==> config.mk <==
export PLATFORM = asap7
export DESIGN_NAME = wb_reg_bank_gen2
export DESIGN_NICKNAME = d
export VERILOG_FILES = /design/src/rtl/wb_reg_bank_pkg.sv /design/src/rtl/wb_ack_waitgen.sv /design/src/rtl/wb_reg_bank_gen2.sv
export SDC_FILE = /design/constraint.sdc
export NUM_CORES = 1
export LEC_CHECK = 0
export BUFFER_PORTS_ARGS = -buffer_cell BUFx2_ASAP7_75t_R
export CAP_MARGIN = 20
export CORE_MARGIN = 3
export CORE_UTILIZATION = 32
export CORNER = TC
export CTS_CLUSTER_SIZE = 30
export DETAILED_ROUTE_END_ITERATION = 10
export RECOVER_POWER = 100
export SLEW_MARGIN = 25
export SYNTH_ARGS = -nofsm -noshare
export SYNTH_HDL_FRONTEND = slang
export SYNTH_SLANG_ARGS = --single-unit
==> constraint.sdc <==
# times in ps, capacitances in fF
create_clock -name WBs_CLK_i -period 1100 [get_ports WBs_CLK_i]
set_input_delay 110 -clock WBs_CLK_i [delete_from_list [all_inputs] [get_ports WBs_CLK_i]]
set_output_delay 110 -clock WBs_CLK_i [all_outputs]
set_load 2 [all_outputs]
==> src/rtl/wb_reg_bank_pkg.sv <==
// wb_reg_bank_pkg
//   Shared definitions for the gen2 Wishbone register bank:
//   byte offsets of the register map and the byte-lane write helpers.
package wb_reg_bank_pkg;

  localparam logic [11:0] ADR_ID           = 12'h000;
  localparam logic [11:0] ADR_REV          = 12'h004;
  localparam logic [11:0] ADR_STATUS       = 12'h008;
  localparam logic [11:0] ADR_INT_EN       = 12'h00C;
  localparam logic [11:0] ADR_TS_LO        = 12'h010;
  localparam logic [11:0] ADR_TS_HI        = 12'h014;
  localparam logic [11:0] ADR_SCRATCH_BASE = 12'h040;

  // Expand 4 byte enables into a 32-bit bit mask.
  function automatic logic [31:0] be_mask(input logic [3:0] be);
    logic [31:0] m;
    m = '0;
    for (int unsigned i = 0; i < 4; i++) begin
      m[8*i +: 8] = {8{be[i]}};
    end
    return m;
  endfunction

  // Replace only the enabled byte lanes of old_val with new_val.
  function automatic logic [31:0] byte_merge(input logic [31:0] old_val,
                                             input logic [31:0] new_val,
                                             input logic [3:0]  be);
    logic [31:0] m;
    m = be_mask(be);
    return (old_val & ~m) | (new_val & m);
  endfunction

endpackage

==> src/rtl/wb_ack_waitgen.sv <==
// wb_ack_waitgen
//   Turns a Wishbone request into a one-cycle ACK after ACK_WAIT+1
//   consecutive request cycles.
//   Ports:
//     WBs_CLK_i, WBs_RST_i : clock, synchronous active-high reset
//     cyc, stb             : Wishbone cycle / strobe
//     ack                  : registered one-cycle acknowledge
//     commit               : high in the cycle whose rising edge sets ack
module wb_ack_waitgen #(
  parameter int unsigned ACK_WAIT = 0
) (
  input  logic WBs_CLK_i,
  input  logic WBs_RST_i,
  input  logic cyc,
  input  logic stb,
  output logic ack,
  output logic commit
);

  logic [2:0] wait_cnt;
  logic       req;
  logic       done;

  // Masking with ack forces at least one idle cycle between transfers.
  assign req    = cyc & stb & ~ack;
  assign done   = req && (wait_cnt == 3'(ACK_WAIT));
  assign commit = done & ~WBs_RST_i;

  always_ff @(posedge WBs_CLK_i) begin
    if (WBs_RST_i) begin
      ack      <= 1'b0;
      wait_cnt <= '0;
    end else begin
      ack <= done;
      if (req && !done) begin
        wait_cnt <= wait_cnt + 3'd1;
      end else begin
        wait_cnt <= '0;
      end
    end
  end

endmodule

==> src/rtl/wb_reg_bank_gen2.sv <==
// wb_reg_bank_gen2
//   Wishbone slave register bank: ID/REV, sticky W1C event status with
//   masked interrupt, 64-bit timestamp with high-word snapshot, and
//   NUM_RW_REGS byte-strobed scratch registers.
//   Ports:
//     WBs_CLK_i, WBs_RST_i        : clock, synchronous active-high reset
//     WBs_ADR_i/CYC/STB/WE/BYTE_STB/DAT_i : Wishbone slave inputs
//     WBs_DAT_o, WBs_ACK_o        : registered read data, one-cycle ACK
//     evt_i                       : level event inputs (set STATUS bits)
//     int_o                       : registered |(STATUS & INT_EN)
module wb_reg_bank_gen2
  import wb_reg_bank_pkg::*;
#(
  parameter int unsigned ADDRWIDTH     = 10,
  parameter int unsigned DATAWIDTH     = 32,
  parameter int unsigned NUM_RW_REGS   = 4,
  parameter int unsigned NUM_EVT       = 8,
  parameter int unsigned ACK_WAIT      = 0,
  parameter logic [31:0] DEVICE_ID     = 32'hABCD0002,
  parameter logic [31:0] REV_LEVEL     = 32'h00000200,
  parameter logic [31:0] SCRATCH_RESET = 32'h12345678,
  parameter logic [31:0] DEF_REG_VALUE = 32'hFABDEFAC
) (
  input  logic                 WBs_CLK_i,
  input  logic                 WBs_RST_i,
  input  logic [ADDRWIDTH-1:0] WBs_ADR_i,
  input  logic                 WBs_CYC_i,
  input  logic                 WBs_STB_i,
  input  logic                 WBs_WE_i,
  input  logic [3:0]           WBs_BYTE_STB_i,
  input  logic [DATAWIDTH-1:0] WBs_DAT_i,
  output logic [DATAWIDTH-1:0] WBs_DAT_o,
  output logic                 WBs_ACK_o,
  input  logic [NUM_EVT-1:0]   evt_i,
  output logic                 int_o
);

  localparam int unsigned AW = ADDRWIDTH - 2;
  localparam logic [AW-1:0] W_ID     = AW'(ADR_ID     >> 2);
  localparam logic [AW-1:0] W_REV    = AW'(ADR_REV    >> 2);
  localparam logic [AW-1:0] W_STATUS = AW'(ADR_STATUS >> 2);
  localparam logic [AW-1:0] W_INT_EN = AW'(ADR_INT_EN >> 2);
  localparam logic [AW-1:0] W_TS_LO  = AW'(ADR_TS_LO  >> 2);
  localparam logic [AW-1:0] W_TS_HI  = AW'(ADR_TS_HI  >> 2);
  localparam logic [31:0]   SCR_WORD = 32'(ADR_SCRATCH_BASE) >> 2;

  logic [AW-1:0]      adr_word;
  logic [31:0]        scr_off;
  logic               commit;
  logic [31:0]        rd_data;
  logic [NUM_EVT-1:0] status;
  logic [NUM_EVT-1:0] int_en;
  logic [NUM_EVT-1:0] status_clr;
  logic [63:0]        ts_cnt;
  logic [31:0]        ts_hi_snap;
  logic [31:0]        scratch [NUM_RW_REGS];
  logic               unused_adr_lsb;

  assign adr_word       = WBs_ADR_i[ADDRWIDTH-1:2];
  assign unused_adr_lsb = ^WBs_ADR_i[1:0];
  // Addresses below the scratch base wrap to huge offsets and never match.
  assign scr_off        = 32'(adr_word) - SCR_WORD;

  wb_ack_waitgen #(
    .ACK_WAIT (ACK_WAIT)
  ) u_waitgen (
    .WBs_CLK_i (WBs_CLK_i),
    .WBs_RST_i (WBs_RST_i),
    .cyc       (WBs_CYC_i),
    .stb       (WBs_STB_i),
    .ack       (WBs_ACK_o),
    .commit    (commit)
  );

  always_comb begin
    rd_data = DEF_REG_VALUE;
    case (adr_word)
      W_ID:     rd_data = DEVICE_ID;
      W_REV:    rd_data = REV_LEVEL;
      W_STATUS: rd_data = 32'(status);
      W_INT_EN: rd_data = 32'(int_en);
      W_TS_LO:  rd_data = ts_cnt[31:0];
      W_TS_HI:  rd_data = ts_hi_snap;
      default:  rd_data = DEF_REG_VALUE;
    endcase
    for (int unsigned k = 0; k < NUM_RW_REGS; k++) begin
      if (scr_off == k) rd_data = scratch[k];
    end
  end

  always_comb begin
    status_clr = '0;
    if (commit && WBs_WE_i && adr_word == W_STATUS) begin
      status_clr = NUM_EVT'(WBs_DAT_i & be_mask(WBs_BYTE_STB_i));
    end
  end

  always_ff @(posedge WBs_CLK_i) begin
    if (WBs_RST_i) begin
      WBs_DAT_o  <= '0;
      int_o      <= 1'b0;
      status     <= '0;
      int_en     <= '0;
      ts_cnt     <= '0;
      ts_hi_snap <= '0;
      for (int unsigned k = 0; k < NUM_RW_REGS; k++) begin
        scratch[k] <= SCRATCH_RESET;
      end
    end else begin
      ts_cnt <= ts_cnt + 64'd1;
      // Set wins over a simultaneous write-1-to-clear.
      status <= (status & ~status_clr) | evt_i;
      int_o  <= |(status & int_en);
      if (commit) begin
        WBs_DAT_o <= rd_data;
        // Snapshot high word together with the low-word read for coherence.
        if (!WBs_WE_i && adr_word == W_TS_LO) begin
          ts_hi_snap <= ts_cnt[63:32];
        end
        if (WBs_WE_i) begin
          if (adr_word == W_INT_EN) begin
            int_en <= NUM_EVT'(byte_merge(32'(int_en), WBs_DAT_i, WBs_BYTE_STB_i));
          end
          for (int unsigned k = 0; k < NUM_RW_REGS; k++) begin
            if (scr_off == k) begin
              scratch[k] <= byte_merge(scratch[k], WBs_DAT_i, WBs_BYTE_STB_i);
            end
          end
        end
      end
    end
  end

endmodule

==> asap7_excerpts/config.mk <==
# Excerpt of asap7/config.mk
# A value set with ?= is a default, which the design's own settings replace.
export DONT_USE_CELLS          = *x1p*_ASAP7* *xp*_ASAP7*
export DONT_USE_CELLS          += SDF* ICG*
export PLACE_DENSITY ?= 0.60
export MIN_ROUTING_LAYER       ?= M2
export MIN_CLK_ROUTING_LAYER   ?= M4
export MAX_ROUTING_LAYER       ?= M7
==> asap7_excerpts/tech.lef <==
# Excerpt of asap7/lef/asap7_tech_1x_201209.lef
LAYER M1
  TYPE ROUTING ;
  DIRECTION VERTICAL ;
  PITCH 0.036 ;
  WIDTH 0.018 ;
END M1
LAYER M2
  TYPE ROUTING ;
  DIRECTION HORIZONTAL ;
  WIDTH 0.018 ;
  PITCH 0.045 0.036 ;
END M2
LAYER M3
  TYPE ROUTING ;
  DIRECTION VERTICAL ;
  PITCH 0.036 ;
  WIDTH 0.018 ;
END M3
LAYER M4
  TYPE ROUTING ;
  DIRECTION HORIZONTAL ;
  PITCH 0.048 ;
  WIDTH 0.024 ;
END M4
LAYER M5
  TYPE ROUTING ;
  DIRECTION VERTICAL ;
  PITCH 0.048 ;
  WIDTH 0.024 ;
END M5
LAYER M6
  TYPE ROUTING ;
  DIRECTION HORIZONTAL ;
  PITCH 0.064 ;
  WIDTH 0.032 ;
END M6
LAYER M7
  TYPE ROUTING ;
  DIRECTION VERTICAL ;
  PITCH 0.064 ;
  WIDTH 0.032 ;
  TYPE ROUTING ;
  DIRECTION VERTICAL ;
END M7
# Excerpt of asap7/lef/asap7sc7p5t_28_R_1x_220121a.lef
SITE asap7sc7p5t
  CLASS CORE ;
  SIZE 0.054 BY 0.270 ;
END asap7sc7p5t
==> asap7_excerpts/setRC.tcl <==
# Excerpt of asap7/setRC.tcl
# kohm/um and fF/um, for estimates until the routed wires are extracted.
set_layer_rc -layer M2 -resistance 4.62311E-02 -capacitance 1.84542E-01
set_layer_rc -layer M3 -resistance 3.63251E-02 -capacitance 1.53955E-01
set_layer_rc -layer M4 -resistance 2.03083E-02 -capacitance 1.89434E-01
set_layer_rc -layer M5 -resistance 1.93005E-02 -capacitance 1.71593E-01
set_layer_rc -layer M6 -resistance 1.18619E-02 -capacitance 1.76146E-01
set_layer_rc -layer M7 -resistance 1.25311E-02 -capacitance 1.47030E-01
set_wire_rc -signal -resistance 3.23151E-02 -capacitance 1.73323E-01
set_wire_rc -clock -resistance 5.13971E-02 -capacitance 1.44549E-01
==> asap7_excerpts/cells.lib <==
/* Excerpt of the cell library that the flow read, with its values unchanged. Cells: for some kinds
   of gate, the type with the most total area after synthesis of the first run. It also covers part
   of the worst setup path after synthesis of the first run. Some of that path's arcs have their
   delay table, with only the index points near the path's slews and loads. Of an arc's conditions,
   only those that set its delay on the path are kept. The other tables are samples, cut to their
   first index points. All files have the units and conditions of the first. Everything else is left
   out. */
/* asap7/lib/NLDM/asap7sc7p5t_AO_RVT_TT_nldm_211120.lib.gz */
library (asap7sc7p5t_AO_RVT_TT_nldm_211120) {
  delay_model : table_lookup;
  capacitive_load_unit (1,ff);
  leakage_power_unit : "1pW";
  time_unit : "1ps";
  voltage_unit : "1V";
  nom_temperature : 25;
  nom_voltage : 0.7;
  operating_conditions (PVT_0P7V_25C) {
    process : 1;
    temperature : 25;
    voltage : 0.7;
  }
  cell (AO22x1_ASAP7_75t_R) {
    area : 0.13122;
    leakage_power () {
      value : 109.675;
    }
    pin (Y) {
      direction : output;
      function : "(A1 * A2) + (B1 * B2)";
    }
    pin (A1) {
      direction : input;
      capacitance : 0.373286;
    }
    pin (A2) {
      direction : input;
      capacitance : 0.408576;
    }
    pin (B1) {
      direction : input;
      capacitance : 0.396932;
    }
    pin (B2) {
      direction : input;
      capacitance : 0.423442;
    }
  }
}
/* asap7/lib/NLDM/asap7sc7p5t_INVBUF_RVT_TT_nldm_220122.lib.gz */
library (asap7sc7p5t_INVBUF_RVT_TT_nldm_211120) {
  lu_table_template (delay_template_7x7_x1) {
    variable_1 : input_net_transition;
    variable_2 : total_output_net_capacitance;
  }
  cell (BUFx2_ASAP7_75t_R) {
    area : 0.0729;
    pin (Y) {
      direction : output;
      function : "A";
      timing () {
        related_pin : "A";
        timing_sense : positive_unate;
        timing_type : combinational;
        cell_fall (delay_template_7x7_x1) {
          index_1 ("5, 10, 20, 40");
          index_2 ("2.88, 5.76, 11.52");
          values ( \
            "21.5177, 26.7805, 36.4587", \
            "23.2247, 28.4881, 38.1668", \
            "26.8191, 32.0155, 41.7962", \
            "33.4216, 38.7057, 48.4234" \
          );
        }
      }
    }
    pin (A) {
      direction : input;
      capacitance : 0.534279;
    }
  }
  cell (BUFx3_ASAP7_75t_R) {
    area : 0.08748;
    pin (Y) {
      direction : output;
      function : "A";
      timing () {
        related_pin : "A";
        timing_sense : positive_unate;
        timing_type : combinational;
        cell_fall (delay_template_7x7_x1) {
          index_1 ("10, 20");
          index_2 ("2.88, 5.76, 11.52, 23.04");
          values ( \
            "20.5664, 24.3236, 30.9962, 43.6936", \
            "24.2364, 27.9728, 34.4761, 47.1618" \
          );
        }
      }
    }
    pin (A) {
      direction : input;
      capacitance : 0.62959;
    }
  }
  cell (INVx1_ASAP7_75t_R) {
    area : 0.04374;
    leakage_power () {
      value : 51.1588;
    }
    pin (Y) {
      direction : output;
      function : "!A";
    }
    pin (A) {
      direction : input;
      capacitance : 0.619928;
    }
  }
}
/* asap7/lib/NLDM/asap7sc7p5t_OA_RVT_TT_nldm_211120.lib.gz */
library (asap7sc7p5t_OA_RVT_TT_nldm_211120) {
  lu_table_template (delay_template_7x7_x1) {
    variable_1 : input_net_transition;
    variable_2 : total_output_net_capacitance;
  }
  cell (OA211x2_ASAP7_75t_R) {
    area : 0.11664;
    pin (Y) {
      direction : output;
      function : "(A1 * B * C) + (A2 * B * C)";
      timing () {
        related_pin : "B";
        timing_sense : positive_unate;
        timing_type : combinational;
        when : "(A1 * !A2 * C)";
        cell_rise (delay_template_7x7_x1) {
          index_1 ("5, 10, 20");
          index_2 ("1.44, 2.88");
          values ( \
            "26.8818, 31.0281", \
            "28.1596, 32.3016", \
            "30.5514, 34.6914" \
          );
        }
      }
    }
    pin (A1) {
      direction : input;
      capacitance : 0.488092;
    }
    pin (A2) {
      direction : input;
      capacitance : 0.516908;
    }
    pin (B) {
      direction : input;
      capacitance : 0.393812;
    }
    pin (C) {
      direction : input;
      capacitance : 0.404454;
    }
  }
}
/* asap7/lib/NLDM/asap7sc7p5t_SEQ_RVT_TT_nldm_220123.lib */
library (asap7sc7p5t_SEQ_RVT_TT_nldm_220123) {
  power_lut_template (passive_power_template_7x1) {
    variable_1 : input_transition_time;
  }
  cell (DFFHQNx1_ASAP7_75t_R) {
    area : 0.2916;
    leakage_power () {
      value : 229.737;
    }
    pin (QN) {
      direction : output;
      function : "IQN";
    }
    pin (CLK) {
      direction : input;
      capacitance : 0.474736;
      internal_power () {
        when : "(!D * !QN)";
        fall_power (passive_power_template_7x1) {
          index_1 ("5, 10, 20");
          values ( \
            "0.573837, 0.570405, 0.564506" \
          );
        }
      }
    }
    pin (D) {
      direction : input;
      capacitance : 0.558822;
    }
    ff (IQN,IQNN) {
      clocked_on : "CLK";
      next_state : "!D";
    }
  }
}
/* asap7/lib/NLDM/asap7sc7p5t_SIMPLE_RVT_TT_nldm_211120.lib.gz */
library (asap7sc7p5t_SIMPLE_RVT_TT_nldm_211120) {
  lu_table_template (delay_template_7x7_x1) {
    variable_1 : input_net_transition;
    variable_2 : total_output_net_capacitance;
  }
  cell (NAND2x1_ASAP7_75t_R) {
    area : 0.08748;
    pin (Y) {
      direction : output;
      function : "(!A) + (!B)";
      timing () {
        related_pin : "B";
        timing_sense : negative_unate;
        timing_type : combinational;
        cell_rise (delay_template_7x7_x1) {
          index_1 ("20, 40");
          index_2 ("0.72, 1.44");
          values ( \
            "13.3084, 16.7799", \
            "17.7759, 22.5123" \
          );
        }
      }
    }
    pin (A) {
      direction : input;
      capacitance : 0.990183;
    }
    pin (B) {
      direction : input;
      capacitance : 0.990331;
    }
  }
  cell (OR3x1_ASAP7_75t_R) {
    area : 0.08748;
    pin (Y) {
      direction : output;
      function : "(A) + (B) + (C)";
      timing () {
        related_pin : "C";
        timing_sense : positive_unate;
        timing_type : combinational;
        cell_fall (delay_template_7x7_x1) {
          index_1 ("20, 40");
          index_2 ("0.72, 1.44");
          values ( \
            "31.1625, 34.7543", \
            "34.8504, 38.4776" \
          );
        }
      }
    }
    pin (A) {
      direction : input;
      capacitance : 0.591509;
    }
    pin (B) {
      direction : input;
      capacitance : 0.553062;
    }
    pin (C) {
      direction : input;
      capacitance : 0.553348;
    }
  }
  cell (OR4x1_ASAP7_75t_R) {
    area : 0.10206;
    pin (Y) {
      direction : output;
      function : "(A) + (B) + (C) + (D)";
      timing () {
        related_pin : "D";
        timing_sense : positive_unate;
        timing_type : combinational;
        cell_fall (delay_template_7x7_x1) {
          index_1 ("5, 10");
          index_2 ("2.88, 5.76");
          values ( \
            "47.3437, 58.3922", \
            "48.3407, 59.393" \
          );
        }
      }
    }
    pin (A) {
      direction : input;
      capacitance : 0.596175;
    }
    pin (B) {
      direction : input;
      capacitance : 0.551855;
    }
    pin (C) {
      direction : input;
      capacitance : 0.547777;
    }
    pin (D) {
      direction : input;
      capacitance : 0.567232;
    }
  }
}
After elaboration in Yosys (flattened, before gate mapping)

Memories as Yosys holds them, arrays and structs flattened.
Cells that the tools add are included.

$add $sub $neg: 3
Equality and inequality tests: 8
Multiplexer cells: 32
Bitwise logic cells: 26
Reductions and logical operators: 14

Operator list:

| cell                                                                   | number |
|---|---|
| 32-bit two-way mux                                                     | 8 |
| 32-bit case mux with 6 select lines                                    | 1 |
| 32-bit AND                                                             | 5 |
| 32-bit bitwise OR                                                      | 4 |
| 64-bit by 1-bit adder with 64-bit output, second input constant        | 1 |
| 32-bit by 2-bit equality test with 1-bit output, second input constant | 2 |
| 32-bit by 1-bit equality test with 1-bit output, second input constant | 1 |
| 32-bit zero test                                                       | 1 |
| 32-bit inverter                                                        | 1 |
| 8-bit AND                                                              | 3 |
| 1-bit two-way mux                                                      | 22 |
| 8-bit by 2-bit equality test with 1-bit output, second input constant  | 2 |
| 8-bit by 3-bit equality test with 1-bit output, second input constant  | 2 |
| 8-bit bitwise OR                                                       | 2 |
| 8-bit by 5-bit subtractor with 9-bit output, second input constant     | 1 |
| 8-bit by 1-bit equality test with 1-bit output, second input constant  | 1 |
| 8-bit zero test                                                        | 1 |
| 8-bit two-way mux                                                      | 1 |
| 8-bit inverter                                                         | 1 |
| 8-bit OR reduction                                                     | 1 |
| 1-bit logical AND                                                      | 5 |
| 1-bit bitwise OR                                                       | 4 |
| 3-bit by 1-bit adder with 3-bit output, second input constant          | 1 |
| 1-bit AND                                                              | 3 |
| other kinds (6)                                                        | 9 |

Register bits: 149
Bits in writable memories: 128
Input port bits: 59
Logic and storage cells: 92
Memories: 1

Memory list:

| memory  | words | width | rd ports | clocked after Yosys merged registers in | write ports | line                   | text |
|---|---|---|---|---|---|---|---|
| scratch | 4     | 32    | 4        | 0                                       | 4           | wb_reg_bank_gen2.sv:56 | `logic [31:0] scratch [NUM_RW_REGS];` |

Longest topological paths before layout

Gate-level depths: netlist of the first run.

Depth after elaboration: 10
Depth in mapped cells: 10
Mapped depth without buffers: 8

Hierarchy

Synthesis of the first run repeated with hierarchy kept, for this count alone.

Cells, all modules: 1,289
Area, all modules: 179.771 µm²

Modules (own cells, without submodules):

| module           | instances | cells an instance | area an instance (µm²) | sequential area each (µm²) |
|---|---|---|---|---|
| wb_reg_bank_gen2 | 1         | 1,272             | 177.307                | 79.607 |
| wb_ack_waitgen   | 1         | 17                | 2.464                  | 1.166 |

Least setup slack after synthesis of the first run

Ideal clock, no wire load.

Path type: input port to flip-flop
From: in WBs_ADR_i[9]
To: reg ts_hi_snap[10]
Setup time: 20.1 ps
Arrival time: 386.1 ps
Data required time: 1,079.9 ps
Slack: 693.8 ps
Stages on the path: 8
Path through: OR4x1 OR5x1 BUFx2 OR3x1 BUFx3 BUFx2 NAND2x1 OA211x2

Longest elaborated chain between the ends: 3

RTL lines:

| item                                           | line                    | text |
|---|---|---|
| start: declaration                             | wb_reg_bank_gen2.sv:26  | `input logic [ADDRWIDTH-1:0] WBs_ADR_i,` |
| 8-bit by 3-bit equality test with 1-bit output | wb_reg_bank_gen2.sv:117 | `if (!WBs_WE_i && adr_word == W_TS_LO) begin` |
| 1-bit logical AND                              | wb_reg_bank_gen2.sv:117 |  |
| 2-bit AND reduction (no line)                  | --                      |  |
| end signal: assignment                         | wb_reg_bank_gen2.sv:118 | `ts_hi_snap <= ts_cnt[63:32];` |
| end: declaration                               | wb_reg_bank_gen2.sv:55  | `logic [31:0] ts_hi_snap;` |

Every way passes these cells.
A chain may end at the register's enable or synchronous reset.

Use of the excerpt's cells after synthesis of the first run

Instances and area:

| library cell     | number | area (µm²) |
|---|---|---|
| DFFHQNx1         | 277    | 80.773 |
| AO22x1           | 76     | 9.973 |
| INVx1            | 163    | 7.130 |
| NAND2x1          | 77     | 6.736 |
| OA211x2          | 50     | 5.832 |
| BUFx2            | 78     | 5.686 |
| OR3x1            | 44     | 3.849 |
| OR4x1            | 34     | 3.470 |
| BUFx3            | 5      | 0.437 |
| other types (31) | 452    | 55.040 |
| all cells        | 1,256  | 178.926 |

Cell delays on the worst setup path before layout of the first run

Ideal clock, no wire load.

Path type: input port to flip-flop
Arrival at the input port: 110.0 ps

Arc by arc:

| library cell | timing arc | edge in and out | input slew (ps) | fanout | output load (fF) | cell delay (ps) | arrival at the output (ps) |
|---|---|---|---|---|---|---|---|
| OR4x1        | D to Y     | fall to fall    | 0.0             | 7      | 4.19             | 51.4            | 161.4 |
| OR5x1        | E to Y     | fall to fall    | 37.1            | 1      | 0.53             | 50.0            | 211.4 |
| BUFx2        | A to Y     | fall to fall    | 14.8            | 10     | 8.06             | 34.1            | 245.4 |
| OR3x1        | C to Y     | fall to fall    | 31.2            | 1      | 0.63             | 32.8            | 278.2 |
| BUFx3        | A to Y     | fall to fall    | 11.7            | 10     | 7.17             | 26.6            | 304.8 |
| BUFx2        | A to Y     | fall to fall    | 20.5            | 10     | 9.90             | 39.2            | 344.0 |
| NAND2x1      | B to Y     | fall to rise    | 37.2            | 1      | 0.39             | 15.1            | 359.1 |
| OA211x2      | B to Y     | rise to rise    | 15.7            | 1      | 0.56             | 27.0            | 386.1 |

Arrival time: 386.1 ps
Data required time: 1,079.9 ps
Slack: 693.8 ps

==> results of run 1 <==
## cell families (layout without fill, tap and decap cells)
family	Yosys count	after routing	synth area share, %
XOR/XNOR	10	10	0.8963
AO/OA/AOI/OAI	429	429	31.47
flip-flops	277	277	45.14
AND/OR/NAND/NOR	291	291	14.89
buffers and inverters	249	293	7.603
## layout make-up
| type | instances | area [um^2] |
|---|---|---|
| Inverter | 164 | 7.173 |
| Clock buffer | 23 | 6.488 |
| Timing Repair Buffer | 101 | 7.596 |
| Multi-Input combinational cell | 730 | 84.51 |
| Tap cell | 172 | 5.016 |
| Fill cell | 2441 | 356.0 |
| Clock inverter | 5 | 0.4082 |
| Sequential cell | 277 | 80.77 |
## registers in the layout, summed over array words and instances (netlist names)
signal	count
WBs_DAT_o	32
ts_cnt	64
int_o	1
status	8
ts_hi_snap	32
u_waitgen.wait_cnt	3
u_waitgen.ack	1
scratch	128
int_en	8
## cell usage after synthesis, drive strengths merged
cell	n
AND2	23
AND3	56
AND4	4
AND5	3
AO21	31
AO22	76
AO221	23
AO222	2
AO32	8
AOI21	34
AOI211	9
AOI22	61
AOI221	2
BUF	85
DFFHQN	277
INV	164
NAND2	77
NOR2	13
NOR3	2
OA21	21
OA211	50
OA22	45
OA221	9
OA222	6
OA33	1
OAI21	39
OAI22	12
OR2	21
OR3	46
OR4	35
OR5	11
XNOR2	1
XOR2	9
## worst paths after layout
path / cells past startpoint / endpoint / startpoint
setup / recovery: 9 / scratch[0][0] / WBs_RST_i
hold / removal: 2 / scratch[0][16] / WBs_DAT_i[16]
setup reg to reg: 8 / scratch[0][0] / u_waitgen.wait_cnt[0]
hold reg to reg: 1 / scratch[2][9] / scratch[2][9]
## per-stage QoR
step	setup WS (ps)	utilization, %	cells
2_1_floorplan	693.8	-	1256
3_3_place_gp	516.9	33.74	1442
3_5_place_dp	512.5	33.80	1444
4_1_cts	602.5	35.06	1472
5_1_grt	388.2	35.03	1472
6_report	412.9	35.03	1472
## layout by cell type (no fill, tap or decap), types with 30 or more instances in the layout
cell type  instances
INVx1            164
OR4x1             35
OA22x2            45
BUFx2             94
AND3x1            55
OAI21x1           39
OA211x2           50
DFFHQNx1         277
NAND2x1           77
AOI21x1           34
AO21x1            30
AOI22x1           61
AO22x1            76
OR3x1             46
## routing by layer
layer  up-vias  track usage (%)  part of all wire (%)
M1        4612                -                     -
M2        6901            14.44                    42
M3         701            10.69                    44
M4          95            1.631                   9.9
M5           2            1.887                   4.6
M6           0                0                     0
M7           -                0                     0
## power by group through the flow
stage               registers [mW]  logic (mW)  clock network (mW)
floorplan                    0.314      0.0227                   0
global placement             0.315      0.0332                   0
detailed placement           0.315      0.0333                   0
CTS                          0.305      0.0334               0.237
global route                 0.304      0.0350               0.245
finish                       0.304      0.0331               0.235
## worst max-delay path, delay by kind of cell
family	cells	cell delay, ps
AO/OA/AOI/OAI	2	81
buffers and inverters	4	297
AND/OR/NAND/NOR	3	237
==> key figures, run 1 <==
Detailed routing
  – Vias per cell: 8.363
  – DRC: 0
  – Vias: 12311
  – Drt total wl: 4.501 mm
  – DR WL M3: 1.972 mm
  – M4 wire length: 445 um
  – M2 Wirelength: 1.873 mm
  – Drt pass-1 iters: 4
  – WL/cell: 3.058 um
  – Initial DRC Count: 275
  – Antenna Violating Nets Remaining: 0

Worst setup path
  – Max stage delay on crit path: 148 ps
  – Worst path arrival time: 764 ps
  – Crit. End Element: flop
  – WS Path Type: input pin to flop
  – Worst-path cell chain: BUFx2 -> BUFx2 -> INVx1 -> NAND2x1 -> INVx1 -> AND2x2 -> NAND2x1 -> OAI21x1 -> AO22x1
  – Internal reg-to-reg setup slack: 597 ps
  – Critical path launch point type: input pin
  – Maximum fanout along the worst path: 39
  – Slowest-stage cell, CP: INVx1
  – Worst path required time: 1176 ps

Power and ir drop
  – P_sw: 0.1318 mW
  – Sequential share of power: 53.1%
  – Combinational Power Share: 5.8%
  – VDD IR max: 0.001059 V
  – PD cells: 2983 nW/um^2
  – Sw frac: 23.02%
  – LEAKAGE: 170.3 nW
  – Clk pwr share: 41.1%
  – Final Total Pwr: 0.5727 mW
  – Internal: 0.4407 mW

Yosys
  – Post-Syn Area: 178.9 um^2
  – Dominant cell type by area after synthesis: DFFHQNx1
  – Post-Syn Instances: 1256
  – Synth top area share: 45.14%
  – Largest cells by area after synthesis: DFFHQNx1 (45%), AO22x1 (5.6%), AOI22x1 (5.0%)
  – Distinct cells, synth: 40
  – Yosys Warn Count: 1
  – Sequential fraction of the synthesis area: 45.14%
  – Post-synthesis register bit count: 277
  – Mean area per synthesized cell: 0.1425 um^2
  – Mapped Nets: 1315

Outcome
  – Status: finished, final reports clean

Placed design
  – GPL Wtd Cong: 0.5526
  – Hpwl dp: 3.268 mm
  – Post-DP Area: 185.2 um^2
  – IO Port Bufs: 90

STA
  – Final hold violations: 0
  – Slew headroom: 1.254%
  – Worst hold margin: 47.30 ps
  – Fin crit share: 62.47%
  – Min cycle time layout: 687.1 ps
  – RSZ-0062 raised after global routing: false
  – Max Slew Vio Count: 0
  – Worst Tran Pin Value: 316.0 ps
  – FMAX: 1455 MHz
  – Clk_skew: 9.649 ps
  – Setup TNS: 0 ps
  – Final setup fails: 0

Floorplan
  – Die Ht: 29.65 um
  – Initial Util: 32.65%
  – Cell Rows: 86
  – Die area: 878.9 um^2
  – Die width: 29.65 um
  – Core area: 547.9 um^2
  – Io pins: 93

Worst hold path
  – Worst min-delay path class: input pin to flop

CTS
  – Clk pin slew, worst setup/hold paths: 22 ps
  – Clock buffer count from CTS: 16
  – CTS max path bufs: 3
  – Worst-Skew Late Latency: 88 ps
  – Hold buffer count at CTS: 0
  – H-tree depth: 1
  – Postcts setup bufs: 0
  – Count of clock tree sinks: 277
  – Root Buffer Master: BUFx8
  – CTS tree: done
  – Resize count post-CTS: 0

GRT
  – Largest net degree at the start of global routing: 81
  – First-pass GRT wire length: 6.615 mm
  – Vias in the first global route: 10812
  – All-Layer GR Usage: 5.871%
  – Total congestion overflow: 0

Final layout
  – Layout overhead on the synthesized area: 7.285%
  – Final Instance Area: 192.0 um^2
  – Fin nets: 1349
  – Fraction of layout cells with a size suffix above 1: 24.54%
  – Diode count: 0

Job
  – Total of max-cap violations: 0
Note: power is estimated with default switching activity, not from simulation.
==> inputs of run 2 (changes only) <==
ABC_AREA = 1   (was unset)
clock period = 660 ps   (was 1100 ps; I/O delays follow)
==> run 2 against run 1 <==
  * Area after synthesis is 25% higher
  * Register-to-register slack worse by 460 ps
  * Worst setup slack worse by 270 ps
  * Sequential power is 66% higher
  * Total power is 73% higher
  * Synthesized cell count is 39% higher
  * Non-clock buffer count is 22 higher
  * Clock power is 66% higher
==> key figures, run 2 <==
Outcome
  – Status: finished, final reports clean

CTS
  – Worst-Skew Late Latency: 90 ps
  – Resize count post-CTS: 0
  – Clock buffer count from CTS: 17
  – Root Buffer Master: BUFx8
  – CTS max path bufs: 3
  – Clk pin slew, worst setup/hold paths: 17 ps
  – CTS tree: done
  – Count of clock tree sinks: 277
  – H-tree depth: 1

GRT
  – Vias in the first global route: 13687
  – Largest net degree at the start of global routing: 58
  – All-Layer GR Usage: 6.235%
  – Total congestion overflow: 0
  – First-pass GRT wire length: 8.266 mm

Power and ir drop
  – Final Total Pwr: 0.9892 mW
  – VDD IR max: 0.002344 V
  – LEAKAGE: 198.1 nW
  – PD cells: 4184 nW/um^2

Detailed routing
  – Antenna Violating Nets Remaining: 0
  – M4 wire length: 439 um
  – Initial DRC Count: 216
  – DR WL M3: 2.673 mm
  – Drt total wl: 5.615 mm
  – M2 Wirelength: 2.354 mm
  – DRC: 0
  – Drt pass-1 iters: 4
  – Vias: 15272
  – Vias per cell: 7.486
  – WL/cell: 2.752 um

Final layout
  – Fin nets: 1849
  – Non-filler cells in the finished layout: 2040
  – Biggest regs: scratch (128), ts_cnt (64)
  – Utilization after layout: 34.61%
  – Diode count: 0
  – Filler cell count: 3139
  – Final Instance Area: 236.4 um^2
  – Biggest register: scratch
  – Fraction of layout cells with a size suffix above 1: 19.40%
  – Most common cell after layout, fill and taps aside: DFFHQNx1
  – Layout overhead on the synthesized area: 5.945%
  – Max reg flops: 128
  – Most frequent cells in the layout: DFFHQNx1 (277), NAND2x1 (229), INVx1 (219)

Yosys
  – Post-Syn Area: 223.2 um^2
  – Synth Flop Type: DFFHQNx1
  – Count leader, synth: DFFHQNx1
  – Dominant cell type by area after synthesis: DFFHQNx1
  – Sequential fraction of the synthesis area: 36.19%
  – Mean area per synthesized cell: 0.1280 um^2
  – Post-Syn Instances: 1743
  – Post-synth top cells: DFFHQNx1 (277), NAND2x1 (224), INVx1 (217)
  – Yosys Warn Count: 1
  – Synth top area share: 36.19%
  – FFs w/ async S/R, synth: 0%
  – Distinct cells, synth: 38
  – Largest cells by area after synthesis: DFFHQNx1 (36%), NAND2x1 (8.8%), NOR2x1 (7.0%)
  – Mapped Nets: 1802
  – Post-synthesis register bit count: 277

STA
  – Min cycle time layout: 521.6 ps
  – Worst Tran Pin Value: 313.2 ps
  – Slew headroom: 2.122%
  – Setup TNS: 0 ps
  – Max Slew Vio Count: 0
  – Clk_skew: 10.00 ps
  – Fin crit share: 79.02%
  – Setup ws final: 138.4 ps
  – Final setup fails: 0
  – FMAX: 1917 MHz
  – Final hold violations: 0
  – Worst hold margin: 5.583 ps
  – RSZ-0062 raised after global routing: false

Job
  – Total of max-cap violations: 0

Worst setup path
  – WS Path Type: flop to flop
  – Maximum fanout along the worst path: 22
  – Critical path launch point type: flop
  – Worst path required time: 736 ps
  – R2r worst-path depth: 10
  – Worst path arrival time: 598 ps
  – Crit. End Element: flop

Floorplan
  – Die Ht: 32.41 um
  – Cell Rows: 96
  – Die width: 32.41 um
  – Io pins: 93
  – Core area: 683.0 um^2
  – Die area: 1050 um^2
  – Initial Util: 32.67%

Worst hold path
  – Worst min-delay path class: input pin to flop
  – Hold Path Stages: 3

Placed design
  – GPL Wtd Cong: 0.5579
  – Placed cells: 1999
  – Post-DP Area: 229.9 um^2
  – Post-Place Worst Slack: 210.0 ps
  – IO Port Bufs: 90
  – Hpwl dp: 4.002 mm
==> run 2: changes by cell type in the layout (fill, tap and decap cells not counted), sizes merged, moves of 44 or more <==
cell    previous run  this run
AO22              76         2
AOI21             34       124
AOI211             9        53
AOI22             61        12
INV              169       228
NAND2             77       237
NOR2              13       195
OA21              21       115
OA211             50         2
OAI22             12        78
==> run 2: final timing paths <==
check	from	slack, ps	end
worst max register to register	u_waitgen.ack	138	scratch[2][20]
worst min-delay path	evt_i[7]	6	status[7]
worst max-delay path	u_waitgen.ack	138	scratch[2][20]
worst min register to register	scratch[1][28]	53	scratch[1][28]
==> run 2: final cells by class <==
type | instances | area [um^2] | share of cell area, %
Multi-Input combinational cell | 1147 | 122.9 | 52.00
Tap cell | 241 | 7.028 | 2.972
Clock inverter | 4 | 0.3645 | 0.1542
Sequential cell | 277 | 80.77 | 34.16
Inverter | 224 | 9.900 | 4.187
Timing Repair Buffer | 123 | 9.054 | 3.830
Clock buffer | 24 | 6.371 | 2.695
==> run 2: kinds of logic after synthesis <==
logic type	synth area share, %
xor+xnor	0.07187
flops	36.19
buf+inv	8.297
compound gates	27.97
simple gates	27.47
==> run 2: repair_timing <==
action                     CTS  global route
setup buffers                0             0
hold buffers                13             0
hold endpoints to repair    13             0
setup endpoints to repair    0             0
==> run 2: worst max-delay path: stages, from the launching register on <==
cell	delay [ps]
DFFHQNx1	60
NAND3x1	20
INVx1	16
AND3x1	52
NAND2x2	16
NOR2x1	96
NAND2x2	21
NAND2x1	63
BUFx2	84
OAI21x1	30
NAND2x1	19
==> run 2: report_power, final <==
group	total, mW	switching (mW)	internal (mW)
sequential	0.506	0.00268	0.504
combinational	0.0936	0.0602	0.0332
clock	0.389	0.184	0.205
total	0.989	0.247	0.742
==> run 2: metal layers <==
| metal | global-route usage [%] | share of wire [%] |
|---|---|---|
| M2 | 15.24 | 42 |
| M3 | 12.46 | 48 |
| M4 | 1.250 | 7.8 |
| M5 | 1.172 | 2.6 |
| M6 | 0 | 0 |
| M7 | 0 | 0 |
